[config.mk]
export PLATFORM = ihp-sg13g2
export DESIGN_NAME = usb_data_buffer_flat
export DESIGN_NICKNAME = d
export VERILOG_FILES = /design/src/rtl/usb_data_buffer_if.sv /design/src/rtl/usb_data_buffer.sv /design/src/flat_wrapper.sv
export SDC_FILE = /design/constraint.sdc
export NUM_CORES = 1
export LEC_CHECK = 0
export BUFFER_PORTS_ARGS = -buffer_cell sg13g2_buf_2
export CAP_MARGIN = 20
export CORE_MARGIN = 22
export CORE_UTILIZATION = 30
export DETAILED_ROUTE_END_ITERATION = 16
export HOLD_SLACK_MARGIN = 0.02
export PLACE_DENSITY = 0.42
export SYNTH_ARGS = -nofsm -noshare
export SYNTH_HDL_FRONTEND = slang
export SYNTH_SLANG_ARGS = --single-unit
export TNS_END_PERCENT = 100
[constraint.sdc]
create_clock -name clk -period 2.7 [get_ports clk]
set_input_delay 0.27 -clock clk [delete_from_list [all_inputs] [get_ports clk]]
set_output_delay 0.27 -clock clk [all_outputs]
set_load 0.02 [all_outputs]
[src/rtl/usb_data_buffer_if.sv]
// Byte-stream handshake bundle between the USB endpoint agents and the shared
// 64-entry data buffer: store/get strobes, data bytes, occupancy and error.
interface usb_data_buffer_if #(
    parameter int OCC_W = 7
) ();
    logic             flush;
    logic             clear;
    logic             store_rx_packet_data;
    logic [7:0]       rx_packet_data;
    logic             store_tx_data;
    logic [7:0]       tx_data;
    logic             get_rx_data;
    logic [7:0]       rx_data;
    logic             get_tx_packet_data;
    logic [7:0]       tx_packet_data;
    logic [OCC_W-1:0] buffer_occupancy;
    logic             buffer_error;

    modport master (
        output flush, clear,
        output store_rx_packet_data, rx_packet_data,
        output store_tx_data, tx_data,
        output get_rx_data, get_tx_packet_data,
        input  rx_data, tx_packet_data, buffer_occupancy, buffer_error
    );

    modport slave (
        input  flush, clear,
        input  store_rx_packet_data, rx_packet_data,
        input  store_tx_data, tx_data,
        input  get_rx_data, get_tx_packet_data,
        output rx_data, tx_packet_data, buffer_occupancy, buffer_error
    );
endinterface

[src/rtl/usb_data_buffer.sv]
// Shared byte FIFO for the AHB-USB endpoint: two producers, two consumers,
// show-ahead head byte, occupancy report and sticky misuse flag.
module usb_data_buffer #(
    parameter int DEPTH = 64,
    parameter int OCC_W = 7
) (
    input  logic             clk,
    input  logic             n_rst,
    usb_data_buffer_if.slave bus
);
    localparam int               IDX_W     = OCC_W - 1;
    localparam logic [OCC_W-1:0] PTR_ONE   = OCC_W'(1);
    localparam logic [OCC_W-1:0] DEPTH_OCC = OCC_W'(DEPTH);

    logic [7:0]       mem_q [DEPTH];
    logic [OCC_W-1:0] wptr_q, wptr_d;
    logic [OCC_W-1:0] rptr_q, rptr_d;
    logic             err_q, err_d;

    logic [OCC_W-1:0] occ_s;
    logic             empty_s, full_s;
    logic             push_req_s, pop_req_s;
    logic             push_ok_s, pop_ok_s;
    logic             err_event_s;
    logic             mem_we_s;
    logic             flush_s;
    logic [7:0]       push_data_s;
    logic [7:0]       head_s;

    // Request decode, acceptance and next-state pointer/error computation
    always_comb begin
        occ_s       = wptr_q - rptr_q;
        empty_s     = (occ_s == {OCC_W{1'b0}});
        full_s      = (occ_s == DEPTH_OCC);
        flush_s     = bus.flush | bus.clear;
        push_req_s  = bus.store_rx_packet_data | bus.store_tx_data;
        pop_req_s   = bus.get_rx_data | bus.get_tx_packet_data;
        pop_ok_s    = pop_req_s & ~empty_s;
        // A full buffer still takes a push when a pop frees a slot this cycle
        push_ok_s   = push_req_s & (~full_s | pop_ok_s);
        err_event_s = (bus.store_rx_packet_data & bus.store_tx_data)
                    | (push_req_s & ~push_ok_s)
                    | (pop_req_s & empty_s);
        if (bus.store_rx_packet_data) begin
            push_data_s = bus.rx_packet_data;
        end else begin
            push_data_s = bus.tx_data;
        end

        wptr_d   = wptr_q;
        rptr_d   = rptr_q;
        err_d    = err_q;
        mem_we_s = 1'b0;
        if (flush_s) begin
            wptr_d = {OCC_W{1'b0}};
            rptr_d = {OCC_W{1'b0}};
            err_d  = 1'b0;
        end else begin
            if (push_ok_s) begin
                wptr_d   = wptr_q + PTR_ONE;
                mem_we_s = 1'b1;
            end else begin
                wptr_d   = wptr_q;
                mem_we_s = 1'b0;
            end
            if (pop_ok_s) begin
                rptr_d = rptr_q + PTR_ONE;
            end else begin
                rptr_d = rptr_q;
            end
            err_d = err_q | err_event_s;
        end
    end

    // Pointer and sticky error registers
    always_ff @(posedge clk or negedge n_rst) begin
        if (!n_rst) begin
            wptr_q <= {OCC_W{1'b0}};
            rptr_q <= {OCC_W{1'b0}};
            err_q  <= 1'b0;
        end else begin
            wptr_q <= wptr_d;
            rptr_q <= rptr_d;
            err_q  <= err_d;
        end
    end

    // Byte storage; contents survive reset and flush on purpose
    always_ff @(posedge clk) begin
        if (mem_we_s) begin
            mem_q[wptr_q[IDX_W-1:0]] <= push_data_s;
        end
    end

    // Show-ahead head byte, forced to zero when nothing is held
    always_comb begin
        if (empty_s) begin
            head_s = 8'h00;
        end else begin
            head_s = mem_q[rptr_q[IDX_W-1:0]];
        end
        bus.rx_data          = head_s;
        bus.tx_packet_data   = head_s;
        bus.buffer_occupancy = occ_s;
        bus.buffer_error     = err_q;
    end
endmodule

[src/flat_wrapper.sv]
// flat-port wrapper written by rule: the top's interface ports become plain ports
module usb_data_buffer_flat 
#(
    parameter int DEPTH = 64,
    parameter int OCC_W = 7
)
  (clk, n_rst, bus_flush, bus_clear, bus_store_rx_packet_data, bus_rx_packet_data, bus_store_tx_data, bus_tx_data, bus_get_rx_data, bus_get_tx_packet_data, bus_rx_data, bus_tx_packet_data, bus_buffer_occupancy, bus_buffer_error);
  usb_data_buffer_if #(.OCC_W(OCC_W)) bus_i ();
  input  logic clk;
  input  logic n_rst;
  input wire logic [$bits(bus_i.flush)-1:0] bus_flush;
  input wire logic [$bits(bus_i.clear)-1:0] bus_clear;
  input wire logic [$bits(bus_i.store_rx_packet_data)-1:0] bus_store_rx_packet_data;
  input wire logic [$bits(bus_i.rx_packet_data)-1:0] bus_rx_packet_data;
  input wire logic [$bits(bus_i.store_tx_data)-1:0] bus_store_tx_data;
  input wire logic [$bits(bus_i.tx_data)-1:0] bus_tx_data;
  input wire logic [$bits(bus_i.get_rx_data)-1:0] bus_get_rx_data;
  input wire logic [$bits(bus_i.get_tx_packet_data)-1:0] bus_get_tx_packet_data;
  output wire logic [$bits(bus_i.rx_data)-1:0] bus_rx_data;
  output wire logic [$bits(bus_i.tx_packet_data)-1:0] bus_tx_packet_data;
  output wire logic [$bits(bus_i.buffer_occupancy)-1:0] bus_buffer_occupancy;
  output wire logic [$bits(bus_i.buffer_error)-1:0] bus_buffer_error;
  assign bus_i.flush = bus_flush;
  assign bus_i.clear = bus_clear;
  assign bus_i.store_rx_packet_data = bus_store_rx_packet_data;
  assign bus_i.rx_packet_data = bus_rx_packet_data;
  assign bus_i.store_tx_data = bus_store_tx_data;
  assign bus_i.tx_data = bus_tx_data;
  assign bus_i.get_rx_data = bus_get_rx_data;
  assign bus_i.get_tx_packet_data = bus_get_tx_packet_data;
  assign bus_rx_data = bus_i.rx_data;
  assign bus_tx_packet_data = bus_i.tx_packet_data;
  assign bus_buffer_occupancy = bus_i.buffer_occupancy;
  assign bus_buffer_error = bus_i.buffer_error;
  usb_data_buffer #(.DEPTH(DEPTH), .OCC_W(OCC_W)) u_core (.clk(clk), .n_rst(n_rst), .bus(bus_i));
endmodule
==> results.json, run 1 <==
{
  "grt_pass1_vias": 16500,
  "drtPass1Iterations": 4,
  "p_sw_mw": 3.18,
  "rows": 105,
  "slew_headroom_pct": 56.9,
  "violations": "fanout limit",
  "yosys-top-cells-area": "dfrbpq_1 (54%), mux2_1 (20%), mux4_1 (13%)",
  "rsz0062_at_grt": "false",
  "first_iter_violations": 511,
  "syn-cell-area_um2": 47800,
  "leakagePower_nw": 6790,
  "finalMaxSlewViolations": 0,
  "required_ps": 2910,
  "clk_path_buf_depth": 3,
  "wl_per_cell_um": 43.0,
  "p_comb_share_pct": 5.3,
  "status": "finished, violations left",
  "worstSetupEndpointType": "flop",
  "crit_family": "simple AND/OR/NAND/NOR gates",
  "path_clk_slew_ps": 30,
  "design_power_total_mw": 19.7,
  "synth_top_area_share_pct": 54.0,
  "tightest_slew_ps": 1080,
  "synthDistinctLibCells": 39,
  "hpwl_mm": 75.6,
  "critical_path_arrival_ps": 2710,
  "final_cells": 2388,
  "path_cells": "nor2b_2, a221oi_1, o21ai_1, and2_1, a21o_2, buf_1, nand4_1, mux2_1",
  "grt_antenna_before_repair": 1,
  "place_inst": 2290,
  "swShare_pct": 16.2,
  "grt_max_degree": 17,
  "drv_cap": 0,
  "synth_area_leader_cell": "dfrbpq_1",
  "core-area_um2": 158000,
  "hp-class": "input pin to flop",
  "seqPwrFrac_pct": 55.1,
  "root_buffer": "buf_16",
  "fin_crit_sh_pct": 92.5,
  "via_per_inst": 6.18,
  "crit_fanout": 8,
  "port_buffers": 47,
  "wirelength_mm": 103,
  "yosysSeqAreaShare_pct": 54.0,
  "post-cts-setup-buffers": 0,
  "slowest_delay_ps": 820,
  "grt_pass1_wl_mm": 145,
  "p_per_area_nw_per_um2": 355,
  "cts_htree_levels": 4,
  "cts_buffers": 83,
  "start_util_pct": 30.2,
  "grt_remaining_overflow": 0,
  "period_needed_ps": 2500,
  "area_delta_synth_final_pct": 15.8,
  "dieArea_um2": 196000,
  "setup_viol": 0,
  "fin_area_um2": 55400,
  "grtUsageTotal_pct": 6.78,
  "ys_warn_count": 1,
  "max_freq_mhz": 401,
  "ant_nets": 0,
  "drive_above_1_share_pct": 12.8,
  "final_util_pct": 35.0,
  "placed_area_um2": 50800,
  "synthCells": 1709,
  "vias": 14800,
  "place.gp.congestion": 0.462,
  "drc": 0,
  "io_pins": 48,
  "fp.dieH_um": 443,
  "setup.worst_path.class": "flop to flop",
  "cts_tree": "done",
  "fp.dieW_um": 443,
  "ys_seq_elements": 527,
  "worstSetupStartpointType": "flop",
  "power.internal_mw": 16.5,
  "num_tap_cells": 0,
  "slowest_stage": "nand4_1",
  "syn_avg_cell_area_um2": 28.0,
  "finalHoldViolations": 0,
  "ir_drop_mv": 4.59,
  "p_clk_share_pct": 39.6,
  "diodes": 0,
  "drv_fanout": 1,
  "crit_buf_inv": 1,
  "fin_skew_ps": 12.4,
  "clock_latency_ps": 340,
  "cts_sinks": 527,
  "num-nets-final": 2399
}
per-stage QoR:
step	worst slack [ps]	setup TNS [ps]	hold slack [ps]
2_1_floorplan	799	0	298
3_3_place_gp	-14.0	-68.5	308
3_5_place_dp	47.1	0	309
4_1_cts	0.673	0	136
5_1_grt	5.92	0	136
6_report	204	0	189
repair_timing:
action	4_1_cts	5_1_grt
hold buffers	0	0
setup endpoints to repair	16	16
resized for setup	38	25
pin swaps	1	2
path summary, 6_finish.rpt:
kind,from,endpoint,slack [ps],cells after the start
worst max-delay path,u_core.rptr_q[0]$_DFFE_PN0P_,u_core.mem_q[3][0]$_DFFE_PP_,200,8
worst min-delay path,bus_clear,u_core.rptr_q[0]$_DFFE_PN0P_,190,3
worst max register to register,u_core.rptr_q[0]$_DFFE_PN0P_,u_core.mem_q[3][0]$_DFFE_PP_,200,8
worst min register to register,u_core.mem_q[10][0]$_DFFE_PP_,u_core.mem_q[10][0]$_DFFE_PP_,310,1
max in group asynchronous,n_rst,u_core.wptr_q[3]$_DFFE_PN0P_,2180,2
min in group asynchronous,n_rst,u_core.bus.buffer_error$_DFF_PN0_,220,1
cell usage after synthesis (all sizes together):
library cell and instances:
buf 220, and2 11, nor3 7, tiehi 1
nor2b 15, xnor2 8, or3 6, a21oi 21
nor4 44, a22oi 3, nand3b 4, mux4 160
inv 9, o21ai 24, nor2 23, nand4 29
nand2 29, or2 5, nand3 7, nand2b 12
a221oi 4, dfrbpq 527, mux2 534, xor2 4
a21o 2
state kept, by name, indices dropped and copies added, names as in the netlist:
| signal | flops |
|---|---|
| u_core.wptr_q | 7 |
| u_core.bus.buffer_error | 1 |
| u_core.rptr_q | 7 |
| u_core.mem_q | 512 |
power groups by stage:
| stage | clock network (mW) | logic (mW) | registers [mW] |
|---|---|---|---|
| 2_1_floorplan | 0 | 0.738 | 10.9 |
| 5_1_grt | 8.19 | 1.15 | 10.8 |
| 6_report | 7.79 | 1.05 | 10.8 |
| 4_1_cts | 7.90 | 1.07 | 10.8 |
| 3_3_place_gp | 0 | 1.06 | 10.9 |
| 3_5_place_dp | 0 | 1.06 | 10.9 |
worst reg2reg max path, stage by stage (launching register included):
cell and delay, ps:
dfrbpq_1 270, nor2b_2 190, a221oi_1 160, o21ai_1 150
and2_1 140, a21o_2 210, buf_1 130, nand4_1 820
mux2_1 300
kinds of logic (layout without fill, tap and decap cells):
kind of cell,Yosys count,in the layout,share of synthesized area (%)
mux,694,694,33.0
flops,527,527,54.0
buf+inv,229,397,6.59
simple gates,192,192,4.84
compound gates,54,54,1.12
xor+xnor,12,12,0.365
other cells,1,512,0.0152
per-layer routing:
metal   GRT usage (%)  routed length (um)  vias to the layer above
Metal4              0                 534                        2
Metal2           15.3               52000                     6948
Metal1              -                   -                     7740
Metal3           12.1               50100                       60
Metal5              0                   3                        -
layout make-up:
class	instances	area, um^2
inverters	9	59.9
tie cells	512	3720
fillers	9630	103000
clock buffers	97	4400
clock inverters	1	5.44
flip-flops and latches	527	25800
repair buffers	290	2540
multi-input cells	952	18800
placed cells by master, fill, tap and decap left out, types with 6 or more instances in the layout:
master	n
mux2_1	534
dfrbpq_1	526
tiehi	512
mux4_1	160
buf_1	145
buf_2	122
buf_16	97
nor4_2	40
nand4_1	29
o21ai_1	24
nor2_1	22
nand2_1	22
a21oi_1	18
buf_4	18
nor2b_1	12
nand2b_1	11
and2_1	11
xnor2_1	8
nand2_2	7
nand3_1	7
inv_1	6
or3_1	6
(Power assumes the default switching activity.)
==> run 2, diff against run 1 <==
- ABC_AREA: unset -> 1
- TNS_END_PERCENT: 100 -> 1
==> results.json, run 2 <==
{
  "place.gp.congestion": 0.473,
  "rr_worst_depth": 20,
  "violations": "fanout limit",
  "critical_path_arrival_ps": 2330,
  "r2r_setup_slack_ps": 130,
  "wl_per_cell_um": 35.8,
  "p_per_area_nw_per_um2": 351,
  "root_buffer": "buf_16",
  "grt_remaining_overflow": 0,
  "regArea_um2": 25800,
  "min_from": "bus_clear",
  "hold_depth": 4,
  "fp.dieW_um": 448,
  "hp-class": "input pin to flop",
  "setup_viol": 0,
  "wirelength_mm": 138,
  "multi_input_area_um2": 18400,
  "crit_fanout": 8,
  "worstHoldEndpoint": "u_core.wptr_q[6]$_DFFE_PN0P_",
  "drive_above_1_share_pct": 8.55,
  "slowest_delay_ps": 320,
  "yosysMostFrequentCell": "nand2_1",
  "num_tap_cells": 0,
  "critPathMostFrequentCell": "buf_2",
  "wl_metal4_mm": 2.09,
  "num-nets-final": 3859,
  "ys_warn_count": 1,
  "core-area_um2": 162000,
  "cts_htree_levels": 4,
  "reg2reg_from": "u_core.rptr_q[2]$_DFFE_PN0P_",
  "area_delta_synth_final_pct": 17.3,
  "max_freq_mhz": 384,
  "diodes": 0,
  "nFillCells": 10600,
  "synthDistinctLibCells": 35,
  "place_inst": 3736,
  "first_iter_violations": 1150,
  "grt_pass1_wl_mm": 195,
  "vias": 22700,
  "syn_avg_cell_area_um2": 15.9,
  "drc": 0,
  "synthCells": 3073,
  "wirelength_metal2_mm": 68.8,
  "setup.worst_path.class": "flop to output pin",
  "design_power_total_mw": 20.1,
  "cts_buffers": 83,
  "fin_skew_ps": 9.81,
  "synth_ff_type": "dfrbpq_1",
  "rows": 106,
  "tns_ps": 0,
  "path_clk_slew_ps": 30,
  "layout_commonest_cell": "nand2_1",
  "io_pins": 48,
  "largest_reg_flops": 512,
  "crit_family": "compound AO/OA/AOI/OAI gates",
  "ant_nets": 0,
  "reg2reg_to": "u_core.mem_q[9][5]$_DFFE_PP_",
  "finalHoldViolations": 0,
  "rsz0062_at_grt": "true",
  "worstSetupStartpointType": "flop",
  "worstSetupEndpointType": "output pin",
  "synth_top_area_share_pct": 52.7,
  "ys_seq_elements": 527,
  "crit_buf_inv": 7,
  "final_cells": 3848,
  "grt_antenna_before_repair": 1,
  "via_per_inst": 5.91,
  "dieArea_um2": 201000,
  "grtUsageTotal_pct": 8.80,
  "synth_area_leader_cell": "dfrbpq_1",
  "clk_path_buf_depth": 3,
  "leakagePower_nw": 6740,
  "wl_metal3_mm": 66.9,
  "final_cell_mix": "nand2_1 (859), dfrbpq_1 (524), tiehi (512)",
  "port_buffers": 47,
  "hpwl_mm": 104,
  "drv_cap": 0,
  "cts_sinks": 527,
  "clock_latency_ps": 350,
  "finalMaxSlewViolations": 0,
  "slew_headroom_pct": 70.7,
  "syn-cell-area_um2": 49000,
  "drtPass1Iterations": 5,
  "cts_tree": "done",
  "start_util_pct": 30.3,
  "slowest_stage": "nand3b_1",
  "yosys-top-cells-area": "dfrbpq_1 (53%), nand2_1 (13%), nand3_1 (7.3%)",
  "drv_fanout": 1,
  "tightest_slew_ps": 736,
  "yosys-top-cells-count": "nand2_1 (860), dfrbpq_1 (527), nand3_1 (396)",
  "status": "finished, violations left",
  "fp.dieH_um": 448,
  "fin_crit_sh_pct": 96.5,
  "path_cells": "buf_8, inv_16, nor2_2, buf_2, buf_4, buf_2, a22oi_1, a21oi_1, o21ai_1, nand3b_1, o21ai_1, a221oi_1, buf_2, buf_2",
  "ir_drop_mv": 8.25,
  "grt_pass1_vias": 23400,
  "grt_max_degree": 17,
  "period_needed_ps": 2600,
  "required_ps": 2430,
  "yosysSeqAreaShare_pct": 52.7
}
==> run 2: metal layers <==
layer | vias up | global-route usage [%] | share of wire (%)
Metal1 | 11800 | - | -
Metal2 | 10700 | 19.8 | 50
Metal3 | 268 | 15.7 | 49
Metal4 | 4 | 0.0414 | 1.5
Metal5 | - | 0 | 0.0036
==> run 2: how the worst max path moves through the flow <==
stage	startpoint	endpoint	slack (ps)	depth (start not counted)
2_1_floorplan	u_core.rptr_q[0]$_DFFE_PN0P_	bus_tx_packet_data[6]	690	13
3_3_place_gp	u_core.rptr_q[0]$_DFFE_PN0P_	bus_tx_packet_data[0]	-20	12
3_5_place_dp	u_core.rptr_q[1]$_DFFE_PN0P_	bus_rx_data[4]	-30	13
4_1_cts	u_core.rptr_q[0]$_DFFE_PN0P_	bus_rx_data[4]	-8	13
5_1_grt	u_core.rptr_q[0]$_DFFE_PN0P_	bus_tx_packet_data[3]	-130	12
6_report	u_core.rptr_q[1]$_DFFE_PN0P_	bus_rx_data[6]	100	14
==> run 2: final cells by class <==
| type | instances | share of cell area, % |
|---|---|---|
| clock buffers | 97 | 7.66 |
| clock inverters | 1 | 0.00948 |
| inverters | 89 | 0.942 |
| multi-input cells | 2118 | 32.0 |
| flip-flops and latches | 527 | 45.0 |
| tie cells | 512 | 6.47 |
| repair buffers | 504 | 7.91 |
==> run 2: worst min-delay path, stage by stage <==
cell and delay, ps:
buf_2 50, nor2_1 130, o21ai_1 70, a21oi_1 30
==> run 2: power by group <==
part	total, mW	internal [mW]	switching [mW]
Clock	7.86	5.21	2.64
Sequential	10.8	10.7	0.0417
Combinational	1.51	0.445	1.06
==> run 2: per-stage QoR <==
step / instance area [um^2] / hold WS, ps / setup WS [ps] / util (%)
after global placement: 52400 / 274 / -18.8 / 32.4
after floorplan: 52700 / 263 / 695 / -
after global routing: 57400 / 147 / -127 / 35.5
final: 57400 / 242 / 95.3 / 35.5
after detailed placement: 52400 / 277 / -34.3 / 32.4
after CTS: 57100 / 134 / -7.96 / 35.3
==> run 2: kinds of logic after synthesis <==
group,share of synthesized area (%)
DFF,52.7
AOI/OAI and AO/OA,13.0
other,0.0148
muxes,0.222
xor gates and xnor gates,0.326
and+or+nand+nor,23.8
buffers and inverters,9.89
==> run 2: what timing repair did <==
item / in CTS / in global routing
setup buffers: 3 / 10
endpoints found under the setup margin: 16 / 99
hold endpoints to repair: 1 / 0
gates resized for setup: 57 / 33
hold buffers: 1 / 0
pin swaps: 17 / 18
==> run 3, diff against run 2 <==
- ABC_AREA: 1 -> unset
==> results.json, run 3 (same netlist as run 1, synthesis figures left out) <==
{
  "core-area_um2": 158000,
  "cts_htree_levels": 4,
  "num_tap_cells": 0,
  "crit_fanout": 8,
  "dieArea_um2": 196000,
  "tightest_slew_ps": 1080,
  "vias": 14700,
  "violations": "fanout limit",
  "grtUsageTotal_pct": 6.78,
  "final_cell_mix": "mux2_1 (534), dfrbpq_1 (526), tiehi (512)",
  "finalHoldViolations": 0,
  "required_ps": 2910,
  "grt_max_degree": 17,
  "fin_skew_ps": 12.3,
  "rows": 105,
  "worstSetupEndpointType": "flop",
  "diodes": 0,
  "drc": 0,
  "rsz0062_at_grt": "true",
  "holdWs_ps": 189,
  "first_iter_violations": 498,
  "fin_crit_sh_pct": 92.6,
  "hpwl_mm": 75.6,
  "wl_per_cell_um": 43.0,
  "wl_metal3_mm": 50.1,
  "rr_worst_depth": 8,
  "drv_fanout": 1,
  "grt_pass1_wl_mm": 145,
  "grt_pass1_vias": 16500,
  "cts_tree": "done",
  "hold_depth": 3,
  "layout_commonest_cell": "mux2_1",
  "cts_buffers": 83,
  "grt_antenna_before_repair": 1,
  "max_freq_mhz": 400,
  "cts_sinks": 527,
  "setup.worst_path.class": "flop to flop",
  "via_per_inst": 6.17,
  "hp-class": "input pin to flop",
  "path_clk_slew_ps": 30,
  "place.gp.congestion": 0.462,
  "clk_path_buf_depth": 3,
  "grt_remaining_overflow": 0,
  "wirelength_metal2_mm": 52.0,
  "period_needed_ps": 2500,
  "fp.dieH_um": 443,
  "wirelength_mm": 103,
  "largest_reg_flops": 512,
  "critical_path_arrival_ps": 2710,
  "setup_viol": 0,
  "drtPass1Iterations": 4,
  "fp.dieW_um": 443,
  "area_delta_synth_final_pct": 15.8,
  "leakagePower_nw": 6790,
  "ir_drop_mv": 4.59,
  "port_buffers": 47,
  "status": "finished, violations left",
  "finalMaxSlewViolations": 0,
  "drv_cap": 0,
  "root_buffer": "buf_16",
  "highest_layer": "Metal5",
  "io_pins": 48,
  "drive_above_1_share_pct": 12.7,
  "p_per_area_nw_per_um2": 355,
  "start_util_pct": 30.2,
  "clock_latency_ps": 340,
  "tns_ps": 0,
  "wl_metal4_um": 548,
  "num-nets-final": 2399,
  "ant_nets": 0,
  "slew_headroom_pct": 56.9,
  "worstSetupStartpointType": "flop",
  "nFillCells": 9630
}
==> run 3: cell types whose count changed in the layout (fill, tap and decap cells not counted), sizes merged, moves of 160 or more <==
cell,change
nand2,-841
mux2,+528
nand3,-389
o21ai,-319
buf,-213
mux4,+160
==> run 3: worst paths after layout <==
kind                                                     end  slack, ps                           from
max in group asynchronous       u_core.wptr_q[3]$_DFFE_PN0P_       2160                          n_rst
min in group asynchronous  u_core.bus.buffer_error$_DFF_PN0_        230                          n_rst
min reg2reg                    u_core.mem_q[10][0]$_DFFE_PP_        310  u_core.mem_q[10][0]$_DFFE_PP_
max reg2reg                     u_core.mem_q[3][0]$_DFFE_PP_        200   u_core.rptr_q[0]$_DFFE_PN0P_
min                             u_core.rptr_q[0]$_DFFE_PN0P_        190                      bus_clear
max                             u_core.mem_q[3][0]$_DFFE_PP_        200   u_core.rptr_q[0]$_DFFE_PN0P_
==> run 3: worst max-delay path, cell delays in order, from the launching register on <==
cell	delay (ps)
dfrbpq_1	260
nor2b_2	190
a221oi_1	160
o21ai_1	150
and2_1	140
a21o_2	210
buf_1	130
nand4_1	820
mux2_1	300
==> run 3: per-layer routing <==
layer,global-route usage (%),up-vias
Metal1,-,7738
Metal2,15.3,6941
Metal5,0,-
Metal3,12.1,60
Metal4,0,2
==> run 3: report_power, final <==
part | internal (mW) | switching (mW)
Clock | 5.21 | 2.57
Combinational | 0.491 | 0.558
Sequential | 10.8 | 0.0537
Total | 16.5 | 3.18
==> run 3: stage by stage <==
| step | instances | setup WS (ps) | area, um^2 | util [%] | total power [mW] |
|---|---|---|---|---|---|
| after floorplan | 2220 | 799 | 51500 | - | 11.6 |
| after global placement | 2289 | -14.0 | 50700 | 32.1 | 12.0 |
| after detailed placement | 2290 | 47.1 | 50800 | 32.1 | 12.0 |
| after CTS | 2388 | 0.673 | 55300 | 34.9 | 19.8 |
| after global routing | 2388 | -16.6 | 55300 | 35.0 | 20.2 |
| final | 2388 | 199 | 55300 | 35.0 | 19.7 |
==> run 3: final cells by class <==
| type | instances | area (um^2) | area share (%) |
|---|---|---|---|
| clock buffers | 97 | 4400 | 7.95 |
| clock inverters | 1 | 5.44 | 0.00983 |
| inverters | 9 | 59.9 | 0.108 |
| multi-input cells | 952 | 18800 | 34.0 |
| flip-flops and latches | 527 | 25800 | 46.6 |
| tie cells | 512 | 3720 | 6.71 |
| repair buffers | 290 | 2530 | 4.58 |
==> run 3: timing repair <==
item / in CTS / in global routing
setup buffers: 0 / 0
setup endpoints to repair: 16 / 16
pin swaps: 1 / 1
resized for setup: 38 / 23
hold buffers: 0 / 0
